==> config.mk <==
export PLATFORM = asap7
export DESIGN_NAME = genram_loader
export DESIGN_NICKNAME = d
export VERILOG_FILES = /design/src/rtl/genram_loader.sv
export SDC_FILE = /design/constraint.sdc
export NUM_CORES = 1
export LEC_CHECK = 0
export BUFFER_PORTS_ARGS = -buffer_cell BUFx2_ASAP7_75t_R
export CAP_MARGIN = 40
export CORE_MARGIN = 2
export CORE_UTILIZATION = 62
export CORNER = TC
export DETAILED_ROUTE_END_ITERATION = 16
export PLACE_DENSITY_LB_ADDON = 0.12
export SLEW_MARGIN = 30
export SYNTH_ARGS = -nofsm -noshare
export SYNTH_HDL_FRONTEND = slang
export SYNTH_SLANG_ARGS = --single-unit
==> constraint.sdc <==
# times in ps, capacitances in fF
create_clock -name clk -period 300 [get_ports clk]
set_input_delay 75 -clock clk [delete_from_list [all_inputs] [get_ports clk]]
set_output_delay 75 -clock clk [all_outputs]
set_load 5 [all_outputs]
==> src/rtl/genram_loader.sv <==
// Run-time loadable synchronous RAM: a valid/ready word stream fills the table,
// and the registered read port matches the generic ROM's 1-cycle latency.
module genram_loader #(
    parameter int AW   = 4,
    parameter int DW   = 7,
    parameter int WRAP = 0
) (
    input  logic          clk,
    input  logic          rst,
    input  logic          start,
    input  logic          finish,
    input  logic [DW-1:0] wr_data,
    input  logic          wr_valid,
    output logic          wr_ready,
    input  logic [AW-1:0] rd_addr,
    output logic [DW-1:0] rd_data,
    output logic [AW:0]   count,
    output logic          busy,
    output logic          done
);

    // state | meaning
    // IDLE  | after reset, waiting for start; stream ignored
    // LOAD  | accepting words at the auto-incrementing write pointer
    // DONE  | load finished or ended early; table stable until next start

    localparam int            NPOS      = 2**AW;
    localparam logic [AW:0]   COUNT_MAX = (AW+1)'(NPOS);
    localparam logic [AW-1:0] LAST_ADDR = '1;

    typedef enum logic [1:0] {
        IDLE = 2'd0,
        LOAD = 2'd1,
        DONE = 2'd2
    } state_t;

    state_t        state;
    logic [AW-1:0] wr_ptr;
    logic          accept;
    logic          last_word;

    logic [DW-1:0] mem [NPOS];

    assign wr_ready  = (state == LOAD);
    assign busy      = wr_ready;
    assign done      = (state == DONE);
    assign accept    = wr_valid && wr_ready;
    assign last_word = accept && (wr_ptr == LAST_ADDR) && (WRAP == 0);

    always_ff @(posedge clk or posedge rst) begin
        if (rst) begin
            state  <= IDLE;
            wr_ptr <= '0;
            count  <= '0;
        end else begin
            case (state)
                IDLE, DONE: begin
                    if (start) begin
                        state  <= LOAD;
                        wr_ptr <= '0;
                        count  <= '0;
                    end
                end
                LOAD: begin
                    if (accept) begin
                        wr_ptr <= wr_ptr + 1'b1;
                        if (count != COUNT_MAX)
                            count <= count + 1'b1;
                    end
                    // a word arriving with finish is still written and counted
                    if (finish || last_word)
                        state <= DONE;
                end
                default: state <= IDLE;
            endcase
        end
    end

    // Array kept free of reset so it maps onto block RAM.
    always_ff @(posedge clk) begin
        if (accept)
            mem[wr_ptr] <= wr_data;
    end

    // Read-before-write on an address collision falls out of the NBA ordering.
    always_ff @(posedge clk or posedge rst) begin
        if (rst)
            rd_data <= '0;
        else
            rd_data <= mem[rd_addr];
    end

endmodule

After elaboration in Yosys (flattened, before gate mapping). Memory sizes are Yosys's and may differ from the RTL's. A register that Yosys moved wholly into a read port is not among the register bits. Index checks and enable logic that the tools add are counted.

Reduce and logical (&&, ||, !) cells: 9. Add/sub/neg operators: 2. Eq/ne operators: 8. Muxes and demuxes: 12.

Operators with widths (number): $mux 5 (3); $pmux 5 s2 (1); $mux 4 (2); $pmux 4 s2 (1); $ne 2x1->1 const B (3); $add 5x1->5 const B (1); $ne 5x5->1 const B (1); $add 4x1->4 const B (1); $eq 4x4->1 const B (1); $mux 2 (2); $pmux 2 s2 (1); $reduce_and 4->1 (1); $reduce_and 3->1 (1); $eq 2x1->1 const B (1); $eq 2x2->1 const B (1); $logic_and 1x1->1 (2); $logic_not 2->1 (1); $mux 1 (2); $ne 2x2->1 const B (1); $reduce_and 2->1 (1); $reduce_bool 2->1 (1); $reduce_or 2->1 (1); $logic_or 1x1->1 (1).

RAM bits: 112. Logic and storage cells: 35. Register bits after elaboration: 11. Output and inout bits: 15. Bits of input ports: 16. Memories: 1.

Memory list: mem (depth 16, width 7, rd ports 1, clocked after memory_dff 1, write ports 1, RTL line 42) `logic [DW-1:0] mem [NPOS];`.

Logic depth before layout (Yosys ltp). Gate-level depths: netlist (run 1).

Word-level depth: 6. Depth in mapped cells: 7. Depth with buffers taken out: 4.

Least setup slack after synthesis (run 1). OpenSTA, ideal clock, no wires.

Kind: register -> register. Start point: register wr_ptr[3]. End point: memory mem[14][3]. Clock period less this slack: 246.7 ps. Required time: 282.0 ps. Setup time: 18.0 ps. Path slack: 53.3 ps. Arrival time: 228.7 ps. Buffers on the path: 3. Stages on the path, launching flop included: 8. Cell sequence: DFFASRHQNx1 -> BUFx6f -> OR2x2 -> OR5x1 -> BUFx6f -> BUFx12f -> NAND2x1 -> OA21x2.

RTL lines: start, declared (RTL line 38) `logic [AW-1:0] wr_ptr;`; start signal, assigned (RTL line 66) `wr_ptr <= wr_ptr + 1'b1;`; end, declared (RTL line 42).

No word-level cell before the write port.

Worst setup path in the final report (run 1).
Start point: register state[0]. End point: output port done.

Cells in the longest elaborated chain, start to end: 1.

Ends and longest elaborated chain: start, declared (RTL line 37) `state_t state;`; start signal, assigned (RTL line 52) `state <= IDLE;`; start signal, assigned (RTL line 59) `state <= LOAD;`; start signal, assigned (RTL line 72) `state <= DONE;`; $eq 2x2->1 (RTL line 46) `assign done = (state == DONE);`; end, declared (RTL line 19) `output logic done`.

Every way passes these cells.

==> results of run 1 <==
where the power goes:
group	internal [W]	switching [W]	leakage, nW	total (W)
clock	0.000355	0.000195	7.77	0.000550
sequential	0.000656	0.0000572	28.1	0.000713
combinational	0.000192	0.000196	53.4	0.000387
worst paths after layout:
check / startpoint / to
setup / recovery: state[0] / done
hold / removal: start / state[1]
setup reg to reg: wr_ptr[0] / mem[11][2]
hold reg to reg: mem[13][0] / mem[13][0]
max in group asynchronous: rst / wr_ptr[2]
min in group asynchronous: rst / rd_data[4]
flip-flops by register name, indices dropped and copies added, names as in the netlist:
signal   cells
wr_ptr       4
rd_data      7
state        2
count        5
mem        112
synthesized netlist by cell type, drive strengths merged:
master	instances
INV	124
DFFHQN	112
NAND2	85
AO21	67
AND3	59
OA211	58
OA21	57
BUF	53
OR3	46
DFFASRHQN	18
OA33	14
AND2	13
NOR2	9
AND5	3
OR2	3
OR5	3
AND4	2
OAI21	2
OR4	2
AO22	1
AO31	1
OA31	1
TIEHI	1
tightest hold or removal path, cell delays in order:
cell    delay [ps]
BUFx2           16
INVx1            7
AO22x1          21
per-layer routing:
| metal | global-route usage | vias up |
|---|---|---|
| M7 | 0 | - |
| M2 | 0.221 | 3524 |
| M5 | 0.0214 | 0 |
| M6 | 0 | 0 |
| M1 | - | 2550 |
| M4 | 0.0247 | 33 |
| M3 | 0.171 | 508 |
kinds of logic (layout without fill, tap and decap cells):
family,after synthesis,in the layout,share of synthesized area
buffers and inverters,177,222,0.114
DFF,130,130,0.431
other,1,18,0.000477
and+or+nand+nor,225,225,0.222
AOI/OAI and AO/OA,201,201,0.232
placed cells by master (no fill, tap or decap):
cell,n
OA211x2,58
INVx3,2
BUFx6f,9
INVx1,122
OR4x1,1
OR2x2,3
NAND2x1,84
AO22x1,1
AND5x1,1
AND2x4,2
OA31x2,1
AND4x1,2
BUFx3,30
OR5x1,3
NOR2x2,1
BUFx8,3
AO31x2,1
DFFASRHQNx1,18
AND2x2,11
OAI21x1,2
BUFx2,32
BUFx4,1
NAND2x2,1
NOR2x1,8
DFFHQNx1,112
AND3x1,59
OA21x2,57
BUFx10,22
INVx2,1
OR4x2,1
OR3x1,46
AO21x1,67
OA33x2,14
AND5x2,2
TIEHIx1,18
stage by stage:
step | instance area [µm²] | util | worst slack [ps] | total power, W | instances
final | 102 | 0.707 | 6.16 | 0.00165 | 884
after CTS | 101 | 0.702 | 0.858 | 0.00164 | 878
after global routing | 102 | 0.707 | -3.99 | 0.00169 | 884
after floorplan | 92.5 | - | 53.3 | 0.00103 | 751
after detailed placement | 94.9 | 0.660 | 3.26 | 0.00109 | 842
after global placement | 94.9 | 0.660 | 9.47 | 0.00108 | 842
what timing repair did:
action                     4_1_cts  5_1_grt
pin swaps                        0        1
setup buffers                    4        6
resized for setup                6        6
gates cloned                     0        0
setup endpoints to repair        3        4
layout make-up:
type	instances	area share
clock buffers	31	0.0527
clock inverters	1	0.000718
inverters	124	0.0538
multi-input cells	426	0.412
flip-flops and latches	130	0.389
well taps	88	0.0253
tie cells	18	0.00775
repair buffers	66	0.0594
==> results.sh, run 1 <==
export IMPL_status="finished, final reports clean"
export IMPL_drc=0
export IMPL_tritoncts="done"
export IMPL_drtIter0Drc=212
export IMPL_grt_max_degree=35
export IMPL_cap_violations=0
export IMPL_grt_total_usage=0.0901
export IMPL_ys_seq_area_frac=0.431
export IMPL_hold_path_class="in -> reg"
export IMPL_slowest_delay_ps=69
export IMPL_syn2layout_area_growth_pct=10.8
export IMPL_initial_core_util=0.638
export IMPL_ctsLongestPathBuffers=2
export IMPL_grt_pass1_vias=5842
export IMPL_cts_sinks=130
export IMPL_syn_avg_cell_area_um2=0.125
export IMPL_gp_congestion=0.574
export IMPL_cpLargestDelayFamily="flip-flops"
export IMPL_path_clk_slew_ps=14
export IMPL_worstPathArrival_ps=219
export IMPL_final_hold_violation_count=0
export IMPL_clock_skew_ps=4.71
export IMPL_power_density_nw_per_um2=16300
export IMPL_slew_headroom=0.459
export IMPL_netlist_area_um2=91.7
export IMPL_io_pin_count=31
export IMPL_wl_m3_um=908
export IMPL_m2Wirelength_um=760
export IMPL_root_buffer="BUFx4"
export IMPL_wl_m4_um=241
export IMPL_hold_path_depth=3
export IMPL_fin_nets=799
export IMPL_highest_layer="M5"
export IMPL_required_ps=225
export IMPL_grt_pass1_wl_um=3040
export IMPL_maxSlewViolCount=0
export IMPL_cpMaxStageDelayCell="DFFASRHQNx1"
export IMPL_synth_area_leader_cell="DFFHQNx1"
export IMPL_p_leak_nw=89.3
export IMPL_core_area_um2=144
export IMPL_synthCells=734
export IMPL_crit_type="reg -> out"
export IMPL_fin_hold_ws_ps=22.9
export IMPL_diodes=0
export IMPL_peakVddDrop_v=0.00491
export IMPL_die_area_um2=261
export IMPL_fin_crit_sh=0.979
export IMPL_start_kind="flop"
export IMPL_worstMarginPinSlew_ps=173
export IMPL_die_y_um=16.2
export IMPL_post_route_min_period_ps=294
export IMPL_numCtsBuffers=17
export IMPL_path_buf_inv=2
export IMPL_synth_top_cell_area_share=0.356
export IMPL_ys_seq_elements=130
export IMPL_crit_cells=3
export IMPL_setup_violations=0
export IMPL_multi_input_area_um2=41.8
export IMPL_ys_warn_count=1
export IMPL_setup_tns_ps=0
export IMPL_ff2ff_setup_slack_ps=23
export IMPL_layout_drive_gt1_share=0.317
export IMPL_ff_latch_area_um2=39.5
export IMPL_hpwl_um=1290
export IMPL_num_fill_cells=746
export IMPL_ys_types=32
export IMPL_grt_setup_unrepaired="true"
export IMPL_port_buffers=30
export IMPL_wl_um=1950
export IMPL_critPathCaptureType="primary output"
export IMPL_crit_chain="BUFx3 > AND2x4 > BUFx6f"
export IMPL_r2r_cells=5
export IMPL_ant_nets=0
export IMPL_fmax_mhz=3400
export IMPL_htreeDepth=4
export IMPL_grt_overflow_total=0
export IMPL_cp_max_fo=3
export IMPL_num_rows=44
export IMPL_post_drt_wl_per_cell_um=2.20
export IMPL_via_per_inst=7.48
export IMPL_ctsHoldBuffers=0
export IMPL_synth_area_leaders="DFFHQNx1 (36%), NAND2x1 (8.0%), DFFASRHQNx1 (7.4%)"
export IMPL_dr_pass1_iters=6
export IMPL_vias=6615
export IMPL_die_w_um=16.2
export IMPL_worstSkewPairLatency_ps=83
(Power assumes the default switching activity.)
==> run 2, diff against run 1 <==
--- a/config.mk
+++ b/config.mk
@@ -10,5 +10,6 @@
 export CORE_MARGIN = 2
-export CORE_UTILIZATION = 62
+export CORE_UTILIZATION = 45
 export CORNER = TC
 export DETAILED_ROUTE_END_ITERATION = 16
+export HOLD_SLACK_MARGIN = 2.0
 export PLACE_DENSITY_LB_ADDON = 0.12
==> constraint.sdc (replaced) <==
# times in ps, capacitances in fF
create_clock -name clk -period 300 [get_ports clk]
set_input_delay 60 -clock clk [delete_from_list [all_inputs] [get_ports clk]]
set_output_delay 60 -clock clk [all_outputs]
set_load 5 [all_outputs]
==> run 2 against run 1 <==
Effect of this change:
- critical path depth stayed put
- clock skew is 0.64 ps higher
- combinational power is 7.0% lower
- total power is 6.6% higher
==> results.sh, run 2 (synthesis gave the netlist of run 1 again) <==
export IMPL_post_route_util=0.514
export IMPL_via_per_inst=7.30
export IMPL_grt_pass1_wl_um=3110
export IMPL_setup_violations=0
export IMPL_initial_core_util=0.460
export IMPL_wl_um=2050
export IMPL_clock_skew_ps=5.35
export IMPL_ctsLongestPathBuffers=2
export IMPL_htreeDepth=4
export IMPL_largest_register_ffs=112
export IMPL_port_buffers=30
export IMPL_cpMaxStageDelayCell="DFFASRHQNx1"
export IMPL_final_cell_mix="INVx1 (122), DFFHQNx1 (112), NAND2x1 (84)"
export IMPL_die_y_um=18.3
export IMPL_cpLargestDelayFamily="simple AND/OR/NAND/NOR gates"
export IMPL_largest_register="mem"
export IMPL_post_drt_wl_per_cell_um=2.30
export IMPL_root_buffer="BUFx4"
export IMPL_syn2layout_area_growth_pct=11.7
export IMPL_hpwl_um=1420
export IMPL_core_area_um2=199
export IMPL_worstMarginPinSlew_ps=185
export IMPL_tritoncts="done"
export IMPL_start_kind="flop"
export IMPL_hold_path_class="in -> reg"
export IMPL_finalPower_w=0.00176
export IMPL_die_area_um2=334
export IMPL_fin_nets=792
export IMPL_final_common_cell="INVx1"
export IMPL_worstSkewPairLatency_ps=84
export IMPL_final_hold_violation_count=0
export IMPL_drc=0
export IMPL_cap_violations=0
export IMPL_crit_type="reg -> reg"
export IMPL_layout_drive_gt1_share=0.311
export IMPL_grt_overflow_total=0
export IMPL_grt_max_degree=33
export IMPL_grt_total_usage=0.0733
export IMPL_gp_congestion=0.594
export IMPL_peakVddDrop_v=0.00572
export IMPL_critPathCaptureType="flop"
export IMPL_slowest_delay_ps=89
export IMPL_largestRegisters="mem x112, rd_data x7, count x5"
export IMPL_post_route_min_period_ps=294
export IMPL_cp_max_fo=32
export IMPL_dr_pass1_iters=5
export IMPL_grt_setup_unrepaired="false"
export IMPL_num_fill_cells=1045
export IMPL_io_pin_count=31
export IMPL_setup_tns_ps=0
export IMPL_path_buf_inv=0
export IMPL_num_rows=52
export IMPL_status="finished, final reports clean"
export IMPL_fmax_mhz=3410
export IMPL_vias=6522
export IMPL_p_leak_nw=90.0
export IMPL_drtIter0Drc=192
export IMPL_power_density_nw_per_um2=17200
export IMPL_ant_nets=0
export IMPL_grt_pass1_vias=5709
export IMPL_die_w_um=18.3
export IMPL_maxSlewViolCount=0
export IMPL_crit_chain="AND5x2 > NAND2x1 > AO21x1"
export IMPL_required_ps=369
export IMPL_worstPathArrival_ps=363
export IMPL_fin_crit_sh=0.979
export IMPL_cts_sinks=130
export IMPL_diodes=0
export IMPL_slew_headroom=0.422
export IMPL_path_clk_slew_ps=16
export IMPL_numCtsBuffers=17
==> run 2: cell count changes in the layout (fill, tap and decap cells not counted), sizes merged <==
cell,previous run,this run
INV,125,129
BUF,97,86
==> run 2: per-stage QoR <==
stage / instance area (µm²) / hold slack, ps / setup slack [ps] / instances
after floorplan: 92.5 / 63.6 / 53.3 / 751
after global placement: 95.0 / 64.9 / 18.1 / 854
after detailed placement: 95.0 / 65.2 / 15.5 / 854
after CTS: 102 / 2.54 / 4.28 / 890
after global routing: 102 / 14.2 / 0.245 / 893
final: 102 / 17.3 / 6.34 / 893
==> run 2: worst paths after layout <==
check	end	startpoint	slack, ps	depth (start not counted)
worst max-delay path	mem[4][0]	wr_ptr[1]	6	3
worst min-delay path	state[1]	finish	17	4
worst max register to register	mem[4][0]	wr_ptr[1]	6	3
worst min register to register	mem[8][0]	mem[8][0]	65	2
max in group asynchronous	wr_ptr[1]	rst	242	2
min in group asynchronous	rd_data[4]	rst	18	2
==> run 2: worst min-delay path, delay by kind of cell <==
kind	cells	cell delay (ps)
buf+inv	2	26
compound gates	2	30
==> run 2: layout make-up <==
class	instances	area, µm²	area share
Timing Repair Buffer	59	5.13	0.0501
Tap cell	104	3.03	0.0296
Tie cell	18	0.787	0.00768
Clock buffer	27	6.40	0.0625
Inverter	124	5.45	0.0532
Clock inverter	5	0.423	0.00413
Multi-Input combinational cell	426	41.8	0.408
Sequential cell	130	39.5	0.385
==> run 2: timing repair <==
item                                    4_1_cts  5_1_grt
setup buffers                                 4        2
endpoints found under the hold margin         0        1
pin swaps                                     0        1
hold buffers                                  0        1
cloned                                        0        0
endpoints found under the setup margin        3       18
gates resized for setup                       1        0
==> run 2: metal layers <==
metal  routed length (µm)  GRT usage  vias to the layer above
M7                      0          0                        -
M6                      0          0                        0
M5                     54     0.0195                        2
M4                    177     0.0200                       51
M3                    972      0.145                      372
M2                    847      0.172                     3561
M1                      -          -                     2536
==> run 2: report_power, final <==
part | leakage [nW] | internal [W] | switching (W)
Clock | 10.3 | 0.000460 | 0.000224
Sequential | 28.1 | 0.000655 | 0.0000608
Combinational | 51.6 | 0.000174 | 0.000186
==> run 3, diff against run 2 <==
==> constraint.sdc (replaced) <==
# times in ps, capacitances in fF
create_clock -name clk -period 300 [get_ports clk]
set_input_delay 45 -clock clk [delete_from_list [all_inputs] [get_ports clk]]
set_output_delay 45 -clock clk [all_outputs]
set_load 5 [all_outputs]
==> run 3 against run 2 <==
Effect of this change:
- setup slack got worse by 3.1 ps
- register-to-register slack got worse by 3 ps
- combinational power barely moved
- clock skew fell by 0.60 ps
- global-route usage fell by 0.18 points
- hold slack got worse by 9.6 ps
- total power fell by 4.0%
- non-clock buffer count did not move
- critical path depth rose by 3
- die area did not move
- wire length fell by 1.5%
- core utilization fell by 0.42 points
- critical path type unchanged
- largest power group unchanged
==> results.sh, run 3 (synthesis gave the netlist of run 1 again) <==
export IMPL_status="finished, final reports clean"
export IMPL_core_area_um2=199
export IMPL_grt_total_usage=0.0714
export IMPL_final_hold_violation_count=0
export IMPL_port_buffers=30
export IMPL_pre_cts_slack_ps=22.5
export IMPL_path_clk_slew_ps=14
export IMPL_cts_sinks=130
export IMPL_largest_register_ffs=112
export IMPL_setup_tns_ps=0
export IMPL_fin_hold_ws_ps=7.63
export IMPL_hpwl_um=1370
export IMPL_io_pin_count=31
export IMPL_largest_register="mem"
export IMPL_num_rows=52
export IMPL_wl_um=2020
export IMPL_grt_max_degree=33
export IMPL_root_buffer="BUFx4"
export IMPL_fmax_mhz=3370
export IMPL_final_common_cell="INVx1"
export IMPL_ant_nets=0
export IMPL_setup_ws_ps=3.25
export IMPL_via_per_inst=7.20
export IMPL_post_drt_wl_per_cell_um=2.26
export IMPL_peakVddDrop_v=0.00559
export IMPL_ctsLongestPathBuffers=2
export IMPL_gp_congestion=0.581
export IMPL_post_route_min_period_ps=297
export IMPL_die_area_um2=334
export IMPL_critPathCaptureType="flop"
export IMPL_drc=0
export IMPL_dr_pass1_iters=5
export IMPL_die_y_um=18.3
export IMPL_cp_max_fo=18
export IMPL_worstPathArrival_ps=367
export IMPL_slew_headroom=0.475
export IMPL_start_kind="flop"
export IMPL_setup_violations=0
export IMPL_hold_path_class="in -> reg"
export IMPL_worstMarginPinSlew_ps=168
export IMPL_htreeDepth=4
export IMPL_layout_drive_gt1_share=0.310
export IMPL_clock_skew_ps=4.76
export IMPL_finalNonFillerCells=892
export IMPL_cap_violations=0
export IMPL_syn2layout_area_growth_pct=10.8
export IMPL_vias=6420
export IMPL_tritoncts="done"
export IMPL_grt_pass1_vias=5551
export IMPL_initial_core_util=0.460
export IMPL_worstSkewPairLatency_ps=84
export IMPL_fin_crit_sh=0.989
export IMPL_final_cell_mix="INVx1 (122), DFFHQNx1 (112), NAND2x1 (84)"
export IMPL_power_density_nw_per_um2=16600
export IMPL_num_fill_cells=1039
export IMPL_fin_nets=792
export IMPL_p_leak_nw=88.5
export IMPL_die_w_um=18.3
export IMPL_crit_type="reg -> reg"
export IMPL_diodes=0
export IMPL_maxSlewViolCount=0
export IMPL_numCtsBuffers=17
export IMPL_grt_pass1_wl_um=3030
export IMPL_largestRegisters="mem x112, rd_data x7, count x5"
export IMPL_drtIter0Drc=237
export IMPL_place_inst=855
export IMPL_grt_overflow_total=0
export IMPL_post_route_util=0.510
export IMPL_required_ps=370
==> run 3: cell count changes in the layout (fill, tap and decap cells not counted), sizes merged <==
cell | before | now
INV | 129 | 128
==> run 3: stage by stage <==
| stage | total power [W] | instance area [µm²] |
|---|---|---|
| after floorplan | 0.00103 | 92.5 |
| after global placement | 0.00108 | 95.0 |
| after detailed placement | 0.00108 | 95.0 |
| after CTS | 0.00169 | 101 |
| after global routing | 0.00173 | 102 |
| final | 0.00169 | 102 |
==> run 3: power breakdown <==
part / internal (W) / total (W) / leakage (nW) / switching, W
clock network: 0.000406 / 0.000616 / 8.99 / 0.000210
logic: 0.000173 / 0.000358 / 51.4 / 0.000185
registers: 0.000656 / 0.000717 / 28.1 / 0.0000612
==> run 3: repair_timing <==
action	in CTS	in global routing
endpoints found under the hold margin	12	0
cloned	0	0
resized for setup	0	1
endpoints found under the setup margin	2	2
setup buffers	1	2
hold buffers	3	0
==> run 3: layout make-up <==
| cell class | instances | area (µm²) | area share |
|---|---|---|---|
| tap | 104 | 3.03 | 0.0298 |
| multi-input combinational | 426 | 41.8 | 0.411 |
| sequential | 130 | 39.5 | 0.389 |
| tie | 18 | 0.787 | 0.00775 |
| clock inverter | 4 | 0.292 | 0.00287 |
| clock buffer | 27 | 5.77 | 0.0568 |
| inverter | 124 | 5.45 | 0.0537 |
| timing repair buffer | 59 | 5.04 | 0.0496 |
==> run 3: layer usage <==
metal,part of all wire,global-route usage,wire (µm)
M5,0.019,0.0153,39
M7,0,0,0
M3,0.47,0.137,950
M2,0.42,0.171,854
M6,0,0,0
M4,0.087,0.0253,175
==> run 3: worst max-delay path: stages (launching register included) <==
cell	delay [ps]
DFFASRHQNx1	71
BUFx3	27
BUFx3	20
OR5x1	54
BUFx3	38
NOR2x1	36
OA21x2	30
==> run 3: path summary, 6_finish.rpt <==
path / start / end / slack, ps / depth (start not counted)
max: state[0] / mem[3][4] / 3 / 6
min: finish / state[0] / 8 / 4
max reg2reg: state[0] / mem[3][4] / 3 / 6
min reg2reg: mem[9][0] / mem[9][0] / 65 / 2
max in group asynchronous: rst / count[3] / 245 / 3
min in group asynchronous: rst / rd_data[3] / 15 / 3
